==> config.mk <==
export PLATFORM = asap7
export DESIGN_NAME = memory_arbiter
export DESIGN_NICKNAME = d
export VERILOG_FILES = /design/src/rtl/memory_arbiter_pkg.sv /design/src/rtl/rr_picker.sv /design/src/rtl/memory_arbiter.sv
export SDC_FILE = /design/constraint.sdc
export NUM_CORES = 1
export LEC_CHECK = 0
export ABC_AREA = 1
export BUFFER_PORTS_ARGS = -buffer_cell BUFx3_ASAP7_75t_R
export CAP_MARGIN = 10
export CORE_AREA = 1 1 13.9 14.1
export CORNER = BC
export CTS_CLUSTER_DIAMETER = 40
export DETAILED_ROUTE_END_ITERATION = 8
export DIE_AREA = 0 0 14.9 15.1
export GPL_ROUTABILITY_DRIVEN = 0
export PLACE_DENSITY = 0.72
export SETUP_SLACK_MARGIN = 20.0
export SYNTH_ARGS = -nofsm -noshare
export SYNTH_HDL_FRONTEND = slang
export SYNTH_SLANG_ARGS = --single-unit
==> constraint.sdc <==
# times in ps, capacitances in fF
create_clock -name CLK -period 420 [get_ports CLK]
set_clock_uncertainty 5 [all_clocks]
set_input_delay 126 -clock CLK [delete_from_list [all_inputs] [get_ports CLK]]
set_output_delay 126 -clock CLK [all_outputs]
set_load 3 [all_outputs]
==> src/rtl/memory_arbiter_pkg.sv <==
// Shared types for the memory-side arbiter: CPU/RAM types and arbiter FSM types.
package cpu_types_pkg;
  typedef logic [31:0] word_t;
  typedef enum logic [1:0] {FREE, BUSY, ACCESS, ERROR} ramstate_t;
endpackage

package aww_types_pkg;
  typedef enum logic {IDLE, SERVE} arb_state_t;
  typedef enum logic [1:0] {IFETCH, DREAD, DWRITE} req_kind_t;
endpackage

==> src/rtl/rr_picker.sv <==
// Round-robin first-set-bit search: first req bit at or after ptr+1, mod N.
module rr_picker #(
  parameter int N = 2,
  parameter int W = 1
) (
  input  logic [N-1:0] req,
  input  logic [W-1:0] ptr,
  output logic         any,
  output logic [W-1:0] idx
);
  assign any = |req;

  // Scan from farthest to nearest so the nearest set bit after ptr wins.
  always_comb begin
    logic [W-1:0] j;
    j   = '0;
    idx = '0;
    for (int i = N; i >= 1; i--) begin
      j = W'((int'(ptr) + i) % N);
      if (req[j]) idx = j;
    end
  end
endmodule

==> src/rtl/memory_arbiter.sv <==
// Memory-side arbiter: grants one icache/dcache request at a time onto the RAM,
// data before instruction, round-robin within a class.
module memory_arbiter
  import cpu_types_pkg::*;
  import aww_types_pkg::*;
#(
  parameter int NCPUS = 2
) (
  input  logic                   CLK,
  input  logic                   nRST,
  input  logic [NCPUS-1:0]       iREN,
  input  logic [NCPUS-1:0][31:0] iaddr,
  input  logic [NCPUS-1:0]       dREN,
  input  logic [NCPUS-1:0]       dWEN,
  input  logic [NCPUS-1:0][31:0] daddr,
  input  logic [NCPUS-1:0][31:0] dstore,
  output logic [NCPUS-1:0]       iwait,
  output logic [NCPUS-1:0]       dwait,
  output logic [NCPUS-1:0][31:0] iload,
  output logic [NCPUS-1:0][31:0] dload,
  output logic                   ramREN,
  output logic                   ramWEN,
  output logic [31:0]            ramaddr,
  output logic [31:0]            ramstore,
  input  logic [31:0]            ramload,
  input  ramstate_t              ramstate
);
  localparam int CW = (NCPUS > 1) ? $clog2(NCPUS) : 1;
  typedef logic [CW-1:0] cpuid_t;

  arb_state_t state, state_n;
  req_kind_t  gkind, gkind_n;
  cpuid_t     gcpu, gcpu_n, rr_ptr, rr_n;
  cpuid_t     dpick, ipick;
  logic       dany, iany, live;
  logic [NCPUS-1:0] dreq;

  assign dreq  = dREN | dWEN;
  assign iload = {NCPUS{ramload}};
  assign dload = {NCPUS{ramload}};

  rr_picker #(.N(NCPUS), .W(CW)) u_dpick (.req(dreq), .ptr(rr_ptr), .any(dany), .idx(dpick));
  rr_picker #(.N(NCPUS), .W(CW)) u_ipick (.req(iREN), .ptr(rr_ptr), .any(iany), .idx(ipick));

  // State, latched grant and round-robin pointer.
  always_ff @(posedge CLK or negedge nRST) begin
    if (!nRST) begin
      state  <= IDLE;
      gcpu   <= '0;
      gkind  <= IFETCH;
      rr_ptr <= cpuid_t'(NCPUS - 1);
    end else begin
      state  <= state_n;
      gcpu   <= gcpu_n;
      gkind  <= gkind_n;
      rr_ptr <= rr_n;
    end
  end

  // Grant in IDLE; in SERVE drive RAM from the granted CPU's live request.
  always_comb begin
    state_n  = state;
    gcpu_n   = gcpu;
    gkind_n  = gkind;
    rr_n     = rr_ptr;
    iwait    = '1;
    dwait    = '1;
    ramREN   = 1'b0;
    ramWEN   = 1'b0;
    ramaddr  = '0;
    ramstore = '0;
    live     = 1'b0;
    case (state)
      IDLE: begin
        if (dany) begin
          gcpu_n  = dpick;
          gkind_n = dWEN[dpick] ? DWRITE : DREAD;
          state_n = SERVE;
        end else if (iany) begin
          gcpu_n  = ipick;
          gkind_n = IFETCH;
          state_n = SERVE;
        end
      end
      SERVE: begin
        case (gkind)
          IFETCH:  live = iREN[gcpu];
          DREAD:   live = dREN[gcpu];
          default: live = dWEN[gcpu];
        endcase
        if (!live) begin
          // Requester withdrew: abandon without completing or moving rr_ptr.
          state_n = IDLE;
        end else begin
          ramREN   = (gkind != DWRITE);
          ramWEN   = (gkind == DWRITE);
          ramaddr  = (gkind == IFETCH) ? iaddr[gcpu] : daddr[gcpu];
          ramstore = (gkind == DWRITE) ? dstore[gcpu] : '0;
          if (ramstate == ACCESS) begin
            if (gkind == IFETCH) iwait[gcpu] = 1'b0;
            else                 dwait[gcpu] = 1'b0;
            rr_n    = gcpu;
            state_n = IDLE;
          end
        end
      end
      default: state_n = IDLE;
    endcase
  end
endmodule

Word-level counts from Yosys, hierarchy flattened. Cells that the tools add are included. Widths: inputs -> output; s select.

Bits in registers: 5. Input bits: 234. Word-level logic and storage cells: 83.

Add/subtract/negate cells: 2. Magnitude comparators: 5. Equality and inequality tests: 4. Muxes and demuxes: 58. Bitwise logic cells: 3. Reductions and logical operators: 7.

Operators with widths (count): $mux 32 (12); $mux 1 (32); $mux 2 (11); $lt 1x2->1 const B (4); $eq 2x2->1 const B (2); $pmux 1 s2 (2); $reduce_or 2->1 (2); $reduce_and 3->1 (1); $add 1x1->1 const B (2); $eq 2x1->1 const B (1); $logic_not 2->1 (1); $ne 2x2->1 const B (1); $not 2->2 (1); $or 2x2->2 (1); $reduce_and 2->1 (1); $reduce_bool 2->1 (1); $demux 1 s1 (1); $ge 1x1->1 const B (1); $logic_and 1x1->1 (1); $not 1->1 (1).

Logic depth before layout (Yosys ltp). Gate-level depths: netlist (run 1).

Depth in word-level cells: 9. Depth in mapped cells: 9. Gate-level depth less buffers: 8.

Hierarchy. A second synthesis (run 1) with hierarchy kept.

Cells, all modules: 428. Area total of the unflattened synthesis: 40.197 um2.

Modules (own cells, without submodules): memory_arbiter (times used 1, cells an instance 422, area each 39.672 um2, seq. area each 1.895 um2); rr_picker (times used 2, cells an instance 3, area each 0.262 um2, seq. area each 0.000 um2).

Worst setup path after synthesis (run 1). Ideal clock, no wire load.

Kind: in2out. Start: in dWEN[0]. End: out ramstore[12]. Arrival time: 224.4 ps. Data required time: 289.0 ps. Slack: 64.6 ps. Stages: 7. Buffers on the path: 2. Cells stage by stage: NOR2x1 > NOR2x1 > NOR2x1 > AOI21x1 > BUFx6f > BUFx12f > AND3x4.

Longest elaborated chain between the ends: 6.

RTL lines: start, declared (line memory_arbiter.sv:14) `input logic [NCPUS-1:0] dWEN,`; $mux 1 (implied by the code) (2 in series) (line memory_arbiter.sv:89) `default: live = dWEN[gcpu];`; $pmux 1 s2 (line memory_arbiter.sv:86) `case (gkind)`; $mux 1 (line memory_arbiter.sv:73) `case (state)`; $mux 32 (line memory_arbiter.sv:91) `if (!live) begin`; $mux 32 (line memory_arbiter.sv:73); end, declared (line memory_arbiter.sv:24) `output logic [31:0] ramstore,`.

No other way between the ends. The select of a mux whose other input is x is not followed.

Worst setup path after layout (run 1).
Start: in dWEN[0]. End: out ramstore[26].

The elaborated chain is that of the path after synthesis.

==> key figures, run 1 <==
Worst setup path
  • Family with the most delay on the worst path: simple AND/OR/NAND/NOR gates
  • Bufs and invs on worst path: 3
  • Crit path max-delay cell type: AND3x4
  • Startpoint Class: input port
  • CP dominant cell by count: NOR2x1
  • Depth of the worst register-to-register path: 8
  • Reg2Reg Capture Point: rr_ptr$_DFFE_PN1P_
  • Crit. End Element: output pin
  • Critical Path RT: 289 ps
  • Worst R2R Start: gcpu$_DFFE_PN0P_
  • Register-to-Register Setup Slack: just over 200 ps
  • CP Class: in -> out
  • CP arrival: between 200 and 300 ps
  • CP cell instances: BUFx3 -> NOR2x1 -> NOR2x1 -> NOR2x1 -> AOI21x1 -> BUFx10 -> AND3x4 -> BUFx3
  • Crit Path Max Fanout: 34
  • Slowest stage delay, CP: ~31 ps

Detailed routing
  • Drt first pass iters: 3
  • Vias per inst: between 6 and 7
  • Average wire per standard cell: around 2.4 um
  • Routed Antenna Nets: 0
  • Via count: between 4k and 5k
  • Drt total wl: about 1600 um
  • DRT iter0 DRCs: 49
  • DRC errors left: 0

Layout
  • Final Net Count: 793
  • Synth-to-Final Area Change: 36.8%
  • Finished Cell Area: about 59 sq um
  • Diodes inserted: 0
  • Ratio of cells with drive above 1 in the final layout: a little under 70%
  • Final core occ: 35.3%

Global routing
  • Largest net degree at the start of global routing: 40
  • Vias in the first global route: ~4.1k
  • First-pass GRT wire length: around 2300 um
  • Remaining global-route overflow: 0
  • Gr usage total: 7.88%

Clocking
  • H-tree levels: 1
  • CTS max path bufs: 2
  • CTS Buf Count: 3
  • Clock-pin slew on the worst setup and hold paths: around 8.0 ps
  • Worst-Skew Late Latency: between 30 and 40 ps
  • # clock sinks: 5
  • CTS tree: done
  • Root Buffer: BUFx4

Die
  • DIE AREA: approximately 220 sq um
  • I/O Pins: around 430
  • Die Height: 15.1 um
  • Die width: between 10 and 15 um
  • Initial cell density of the core: about a quarter
  • Core area: around 170 sq um
  • Site row count: 48

Worst hold path
  • Hold Path End: rr_ptr$_DFFE_PN1P_
  • Hold path depth: 3
  • Hold Path Class: reg -> reg
  • Hold Startpoint: rr_ptr$_DFFE_PN1P_

STA
  • Fin. Hold Viols: 0
  • Slew margin rel.: around 59%
  • Actual slew at the worst max-slew pin: ~130 ps
  • Final slew viol count: 0
  • F_max: between 2000 and 2500 MHz
  • Setup violators final: 0
  • Fin Setup TNS: 0 ps
  • Final Cycle Share: 95.7%
  • Hold WS: 53.3 ps
  • Tmin final: between 400 and 500 ps
  • Unrepaired setup endpoints after global routing: yes
  • Min setup slack post-route: 18.1 ps

Placement
  • Dpl cell area: between 50 and 60 sq um
  • PortBufs: 271
  • Dpl ws: between 20 and 30 ps
  • Detailed placer's ending HPWL: 1350 um

Yosys
  • Register bit count reported by yosys: 5
  • Leading area contributor after synthesis: BUFx2
  • Avg Inst Size Synth: slightly above 0.1 sq um
  • Post-synthesis cell type count: 26
  • Seq/Total Area, Yosys: between 4 and 5%
  • Warnings, synthesis: 1
  • Dominant synthesized flop cell: DFFASRHQNx1
  • Synth Instances: 428
  • Top cells by area, synth: BUFx2, AO22x1, AND3x4
  • Area fraction of the dominant cell type after synthesis: 25.6%
  • Cell Area, Synth: roughly 43 sq um
  • Post-synth ARST share: 100%

Power
  • Max IR drop VDD: around 4.5 mV
  • Static leakage: between 30 and 40 nW
  • Power density over the cells: around 16000 mW/mm^2

Outcome
  • Status: complete, no violations

Job
  • Max Cap Viol: 0
## Yosys cell counts (all sizes together), types with 3 or more instances
library cell / number
OA21: 33
NOR2: 12
BUF: 159
AO22: 62
AND3: 35
NAND2: 17
AO21: 33
AOI21: 5
DFFASRHQN: 5
INV: 16
AND2: 34
NAND3: 3
OAI21: 9
## flip-flops by register name, summed over array words and instances (netlist names)
| register | cells |
|---|---|
| gcpu | 1 |
| state | 1 |
| rr_ptr | 1 |
| gkind | 2 |
## tightest hold or removal path, stage by stage, from the launching register on
cell	delay, ps
DFFASRHQNx1	43
INVx1	13
OAI21x1	7
NAND2x1	6
## layout make-up
type / instances / area (sq um)
flip-flops and latches: 5 / 1.90
repair buffers: 281 / 24.8
fillers: 813 / 108
inverters: 16 / 0.758
well taps: 96 / 2.80
tie cells: 5 / 0.219
multi-input cells: 247 / 28.0
clock buffers: 4 / 0.379
## metrics by stage
step	instances	power, mW
floorplan	432	0.792
detailed placement	649	0.943
global route	654	1.01
finish	654	0.968
CTS	653	0.971
global placement	649	0.940
## layer usage
metal	wire length [um]	GRT usage (%)	vias to the layer above	part of all wire (%)
M5	232	5.77	42	15
M2	530	16.4	1997	33
M7	0	0	-	0
M3	536	11.5	374	34
M6	21	1.01	2	1.3
M1	-	-	1611	-
M4	263	5.46	304	17
## power by group
| group | switching (mW) | leakage, nW | internal [mW] |
|---|---|---|---|
| registers | 0.0151 | 0.588 | 0.0317 |
| logic | 0.456 | 38.8 | 0.438 |
| clock network | 0.00705 | 0.272 | 0.0199 |
| total | 0.478 | 39.6 | 0.490 |
## how the worst max path moves through the flow
stage | from | endpoint | slack [ps] | cells after the start
after floorplan | dWEN[0] | ramstore[12] | 65 | 7
after global placement | dWEN[0] | ramstore[26] | 26 | 8
after detailed placement | dWEN[0] | ramstore[26] | 26 | 8
after CTS | dWEN[0] | ramstore[26] | 26 | 8
after global routing | dWEN[0] | ramstore[26] | 11 | 8
final | dWEN[0] | ramstore[26] | 18 | 8
## cells in the final DEF, fill, tap and decap left out, types with 2 or more instances in the layout
cell / count
NAND2x1: 17
NAND3x1: 3
AND3x4: 19
INVx2: 2
AO21x1: 33
AND2x2: 33
OAI21x1: 9
BUFx3: 277
BUFx6f: 2
OA21x2: 33
BUFx4: 3
AND3x1: 16
TIEHIx1: 5
INVx1: 13
AOI21x1: 5
DFFASRHQNx1: 5
AO22x1: 62
NOR2x1: 11
## timing repair
action	CTS	global route
resized for setup	0	3
setup endpoints to repair	0	31
hold buffers	0	0
setup buffers	0	1
## cell families after synthesis
| logic type | after synthesis | share of synthesized area [%] |
|---|---|---|
| and+or+nand+nor | 103 | 26.9 |
| other | 1 | 0.102 |
| DFF | 5 | 4.41 |
| buffers and inverters | 175 | 30.5 |
| AOI/OAI and AO/OA | 144 | 38.1 |
(Power assumes the default switching activity.)
==> inputs of run 2 (changes only) <==
--- a/config.mk
+++ b/config.mk
@@ -8,14 +8,16 @@
 export ABC_AREA = 1
 export BUFFER_PORTS_ARGS = -buffer_cell BUFx3_ASAP7_75t_R
 export CAP_MARGIN = 10
-export CORE_AREA = 1 1 13.9 14.1
+export CORE_AREA = 1 1 14 14.2
 export CORNER = BC
 export CTS_CLUSTER_DIAMETER = 40
 export DETAILED_ROUTE_END_ITERATION = 8
-export DIE_AREA = 0 0 14.9 15.1
+export DIE_AREA = 0 0 15 15.2
 export GPL_ROUTABILITY_DRIVEN = 0
-export PLACE_DENSITY = 0.72
+export PLACE_DENSITY = 0.69
 export SETUP_SLACK_MARGIN = 20.0
 export SYNTH_ARGS = -nofsm -noshare
 export SYNTH_HDL_FRONTEND = slang
+export SYNTH_HIERARCHICAL = 1
+export SYNTH_MINIMUM_KEEP_SIZE = 0
 export SYNTH_SLANG_ARGS = --single-unit
==> run 2 against run 1 <==
Compared with the run above: worst setup slack improved by 7.6 ps; utilization is 1.9 points lower; combinational power down 7.0%; critical path depth unchanged; clock power about the same; via count decreased by 0.99%; sequential power is 7.3% lower; maximum frequency rose by 1.9%; die area rose by 1.3%; area after synthesis decreased by 6.6%; largest power group unchanged; largest cell class unchanged; non-clock buffer count shrank 1.
==> key figures, run 2 <==
STA
  • Tmin final: roughly 400 ps
  • Unrepaired setup endpoints after global routing: no
  • Actual slew at the worst max-slew pin: approximately 92 ps
  • Slew margin rel.: a little over 70%
  • Fin Setup TNS: 0 ps
  • Setup violators final: 0
  • F_max: around 2500 MHz
  • Fin. Hold Viols: 0
  • Final slew viol count: 0
  • Final Cycle Share: approximately 94%

Layout
  • Final Net Count: around 800
  • Number of flip-flops in the largest register: 2
  • Fill count: roughly 860
  • Most frequent cells in the layout: BUFx3, AO22x1, AO21x1, AND2x2, AND3x1
  • Final core occ: roughly a third
  • Biggest register: gkind
  • Commonest non-fill, non-tap cell in the layout: BUFx3
  • Diodes inserted: 0
  • Ratio of cells with drive above 1 in the final layout: around 65%
  • Synth-to-Final Area Change: 39.7%

Power
  • Max IR drop VDD: roughly 4 mV
  • Static leakage: approximately 38 nW
  • Total design power: 901 uW
  • Power density over the cells: 16000 mW/mm^2

Worst setup path
  • Register-to-Register Setup Slack: roughly 220 ps
  • Startpoint Class: input port
  • Crit Path Max Fanout: 34
  • Crit. End Element: output pin
  • Worst R2R Start: gcpu$_DFFE_PN0P_
  • CP arrival: approximately 260 ps
  • Depth of the worst register-to-register path: 8
  • Critical Path RT: slightly below 300 ps
  • CP Class: in -> out
  • Reg2Reg Capture Point: rr_ptr$_DFFE_PN1P_
  • Setup crit end: ramstore[7]
  • Crit path launch: dWEN[0]

Clocking
  • H-tree levels: 1
  • Post CTS Setup Buffer Count: 0
  • CTS tree: done
  • CTS Buf Count: 3
  • Worst-Skew Late Latency: 33 ps
  • Hold Buf Count CTS: 0
  • Clock-pin slew on the worst setup and hold paths: about 8.1 ps
  • Root Buffer: BUFx4
  • CTS max path bufs: 2
  • PostCTS Resize Cnt: 0
  • # clock sinks: 5

Detailed routing
  • Drt total wl: 1490 um
  • M3 WL: about 550 um
  • Drt first pass iters: 2
  • Routed Antenna Nets: 0
  • Vias per inst: between 6 and 7
  • M2 Routed Length: 512 um
  • DRT iter0 DRCs: just over 80
  • Average wire per standard cell: roughly 2.3 um
  • M4 wire length: approximately 230 um
  • Via count: 4287
  • DRC errors left: 0

Placement
  • Detailed placer's ending HPWL: 1250 um
  • PortBufs: around 270

Yosys
  • Post-synth ARST share: between 90% and 100%
  • Post-synth top cells: BUFx2, AO22x1, AO21x1
  • Warnings, synthesis: 34
  • Leading area contributor after synthesis: BUFx2
  • Synth Instances: around 430
  • Cell Area, Synth: around 40 sq um
  • Dominant cell by count in the synthesized netlist: BUFx2
  • Avg Inst Size Synth: ~0.094 sq um
  • Dominant synthesized flop cell: DFFASRHQNx1
  • Seq/Total Area, Yosys: under 10%
  • Area fraction of the dominant cell type after synthesis: 27.4%
  • Register bit count reported by yosys: 5
  • Post-synthesis cell type count: 21
  • Top cells by area, synth: BUFx2, AO22x1, OA21x2

Die
  • Site row count: 48
  • Die width: ~15 um
  • Initial cell density of the core: 23.9%
  • I/O Pins: about 430
  • DIE AREA: around 230 sq um
  • Core area: ~170 sq um
  • Die Height: about 15 um

Worst hold path
  • Hold Path Class: reg -> reg

Outcome
  • Status: complete, no violations

Job
  • Max Cap Viol: 0

Global routing
  • Remaining global-route overflow: 0
  • Vias in the first global route: ~4k
  • Largest net degree at the start of global routing: 40
  • First-pass GRT wire length: approximately 2200 um
  • Gr usage total: 7.31%
run 2: cell count changes after synthesis, sizes merged:
cell / delta
AND3: -1
AO22: +4
OA211: +1
AND2: +1
INV: +2
OAI21: -5
OR4: -1
AOI211: -1
NAND2: -4
OR2: +2
AO21: +2
AOI21: +1
AOI221: -1
run 2: metrics by stage:
step	cell area [sq um]	setup WS, ps	hold WS [ps]	std cells
after global placement	55.8	32.8	48.0	649
after CTS	56.2	30.7	48.6	653
final	56.2	25.7	47.9	653
after detailed placement	55.8	31.6	48.2	649
after global routing	56.2	22.9	50.5	653
after floorplan	40.4	63.4	44.3	432
run 2: power breakdown:
part           total (mW)  switching, mW  internal [mW]  leakage [nW]
clock              0.0270        0.00707         0.0199         0.272
sequential         0.0434         0.0120         0.0314         0.580
combinational       0.831          0.423          0.408          36.7
total               0.901          0.442          0.459          37.6
run 2: worst max-delay path: stages:
cell and delay [ps]:
BUFx3 12, NOR2x1 11, NOR2x1 11, NOR2x1 11, AOI21x1 15, BUFx6f 22, AND3x1 26, BUFx3 15
run 2: kinds of logic (layout without fill, tap and decap cells):
family,after synthesis,after routing,synth area share (%)
compound gates,145,145,40.7
simple gates,100,100,22.5
buf+inv,177,302,32.0
flops,5,5,4.72
other cells,1,5,0.109
run 2: cell type report:
class | count | area, sq um | area share (%)
clock buffers | 4 | 0.379 | 0.675
inverters | 18 | 0.860 | 1.53
multi-input cells | 245 | 25.4 | 45.2
flip-flops and latches | 5 | 1.90 | 3.37
well taps | 96 | 2.80 | 4.98
tie cells | 5 | 0.219 | 0.389
repair buffers | 280 | 24.6 | 43.8
run 2: worst min path at each step:
stage / cells after the start / to / slack, ps / from
floorplan: 3 / rr_ptr$_DFFE_PN1P_ / 44 / rr_ptr$_DFFE_PN1P_
global placement: 3 / rr_ptr$_DFFE_PN1P_ / 48 / rr_ptr$_DFFE_PN1P_
detailed placement: 3 / rr_ptr$_DFFE_PN1P_ / 48 / rr_ptr$_DFFE_PN1P_
CTS: 3 / rr_ptr$_DFFE_PN1P_ / 49 / rr_ptr$_DFFE_PN1P_
global route: 3 / rr_ptr$_DFFE_PN1P_ / 50 / rr_ptr$_DFFE_PN1P_
finish: 3 / rr_ptr$_DFFE_PN1P_ / 48 / rr_ptr$_DFFE_PN1P_
run 2: per-layer routing:
layer,part of all wire (%),vias up,GRT usage (%)
M1,-,1607,-
M3,37,371,11.8
M2,34,2020,15.6
M5,10,109,3.57
M4,15,180,3.80
M7,0,-,0
M6,3.3,0,2.49
==> inputs of run 3 (changes only) <==
--- a/config.mk
+++ b/config.mk
@@ -15,6 +15,7 @@
 export DIE_AREA = 0 0 15 15.2
 export GPL_ROUTABILITY_DRIVEN = 0
 export PLACE_DENSITY = 0.69
+export REMOVE_ABC_BUFFERS = 1
 export SETUP_SLACK_MARGIN = 20.0
 export SYNTH_ARGS = -nofsm -noshare
 export SYNTH_HDL_FRONTEND = slang
==> run 3 against run 2 <==
Compared with the run above: first-iteration DRC count is 12% lower; largest power group unchanged; sequential share of layout area barely moved; highest routed layer is now M7; cell count is 0.31% higher.
==> key figures, run 3 (synthesized netlist as in run 2, its figures left out) <==
Outcome
  • Status: complete, no violations

Clocking
  • Root Buffer: BUFx4
  • Worst-Skew Late Latency: between 30 and 40 ps
  • Hold Buf Count CTS: 0
  • # clock sinks: 5
  • CTS max path bufs: 2
  • CTS Buf Count: 3
  • CTS tree: done
  • H-tree levels: 1
  • Clock-pin slew on the worst setup and hold paths: 8 ps

Power
  • Max IR drop VDD: about 6 mV
  • Static leakage: 37.8 nW
  • Power density over the cells: 16200 mW/mm^2
  • Total design power: about 910 uW

Placement
  • PortBufs: 271
  • Detailed placer's ending HPWL: about 1700 um
  • Dpl ws: about 25 ps
  • Placed Cells: 650

Layout
  • Final cell count without fillers: around 660
  • Biggest register: gkind
  • Number of flip-flops in the largest register: 2
  • Footprint of the multi-input gates: about 25 sq um
  • Fill count: between 800 and 900
  • Final core occ: 33.6%
  • Most frequent cells in the layout: BUFx3, AO22x1, AO21x1, AND2x2, AND3x1
  • Synth-to-Final Area Change: 40.4%
  • Register area: 1.90 sq um
  • Diodes inserted: 0
  • Commonest non-fill, non-tap cell in the layout: BUFx3
  • Ratio of cells with drive above 1 in the final layout: roughly 65%
  • Final Net Count: 794

STA
  • Fin. Hold Viols: 0
  • Hold WS: between 40 and 50 ps
  • Final Cycle Share: 95.5%
  • Min setup slack post-route: 18.8 ps
  • F_max: ~2500 MHz
  • Tmin final: around 400 ps
  • Unrepaired setup endpoints after global routing: yes
  • Final slew viol count: 0
  • Setup violators final: 0
  • Actual slew at the worst max-slew pin: approximately 94 ps
  • Slew margin rel.: 70.6%

Detailed routing
  • Drt first pass iters: 4
  • Vias per inst: around 6.8
  • Via count: 4450
  • Drt total wl: slightly below 2000 um
  • DRC errors left: 0
  • DRT iter0 DRCs: between 70 and 80
  • Average wire per standard cell: just under 3 um
  • Routed Antenna Nets: 0

Global routing
  • First-pass GRT wire length: ~2600 um
  • Gr usage total: 9.43%
  • Vias in the first global route: approximately 4.3k
  • Largest net degree at the start of global routing: 48
  • Remaining global-route overflow: 0

Worst setup path
  • Crit. End Element: output pin
  • CP arrival: 270 ps
  • Crit Path Max Fanout: 47
  • Depth of the worst register-to-register path: 8
  • Register-to-Register Setup Slack: 218 ps
  • CP Class: in -> out
  • Startpoint Class: input port
  • Critical Path RT: just under 300 ps

Worst hold path
  • Hold Path Class: reg -> reg
  • Hold path depth: 3

Job
  • Max Cap Viol: 0

Die
  • I/O Pins: between 400 and 500
  • Die Height: about 15 um
  • Site row count: 48
  • DIE AREA: about 230 sq um
  • Core area: roughly 170 sq um
  • Initial cell density of the core: about a quarter
  • Die width: about 15 um
[run 3: metrics by stage]
step / setup TNS (ps) / area, sq um
2_1_floorplan: -7105 / 28.4
3_3_place_gp: 0 / 55.9
3_5_place_dp: 0 / 55.9
4_1_cts: 0 / 56.4
5_1_grt: 0 / 56.5
6_report: 0 / 56.5
[run 3: metal layers]
layer / vias to the layer above / track usage [%] / wire (um)
M7: - / 0.127 / 2
M3: 476 / 12.6 / 561
M5: 52 / 4.22 / 202
M6: 8 / 3.93 / 77
M1: 1611 / - / -
M4: 293 / 12.8 / 533
M2: 2010 / 16.0 / 547
[run 3: power by group]
part           switching [mW]  internal (mW)
Sequential             0.0133         0.0314
Clock                 0.00693         0.0199
Combinational           0.426          0.416
Total                   0.446          0.467
[run 3: worst max-delay path, stage by stage]
cell and delay, ps:
BUFx3 12, NOR2x1 11, NOR2x1 11, NOR2x1 10, AOI21x1 13, BUFx10 24
OA21x2 24, BUFx3 15
[run 3: final timing paths]
| path | from | end |
|---|---|---|
| worst max-delay path | dWEN[0] | ramaddr[0] |
| worst min-delay path | rr_ptr$_DFFE_PN1P_ | rr_ptr$_DFFE_PN1P_ |
| worst max register to register | gkind[1]$_DFFE_PN0P_ | rr_ptr$_DFFE_PN1P_ |
| worst min register to register | rr_ptr$_DFFE_PN1P_ | rr_ptr$_DFFE_PN1P_ |
| max in group asynchronous | nRST | rr_ptr$_DFFE_PN1P_ |
| min in group asynchronous | nRST | gkind[1]$_DFFE_PN0P_ |
[run 3: final cells by class]
type | instances | area share, %
Multi-Input combinational cell | 245 | 45.1
Timing Repair Buffer | 282 | 44.0
Clock buffer | 4 | 0.671
Sequential cell | 5 | 3.36
Inverter | 18 | 1.52
Tie cell | 5 | 0.387
Tap cell | 96 | 4.96
[run 3: what timing repair did]
item,CTS,global route
pin swaps,0,3
setup buffers,1,0
resized for setup,1,2
gates cloned,0,0
endpoints found under the setup margin,7,27
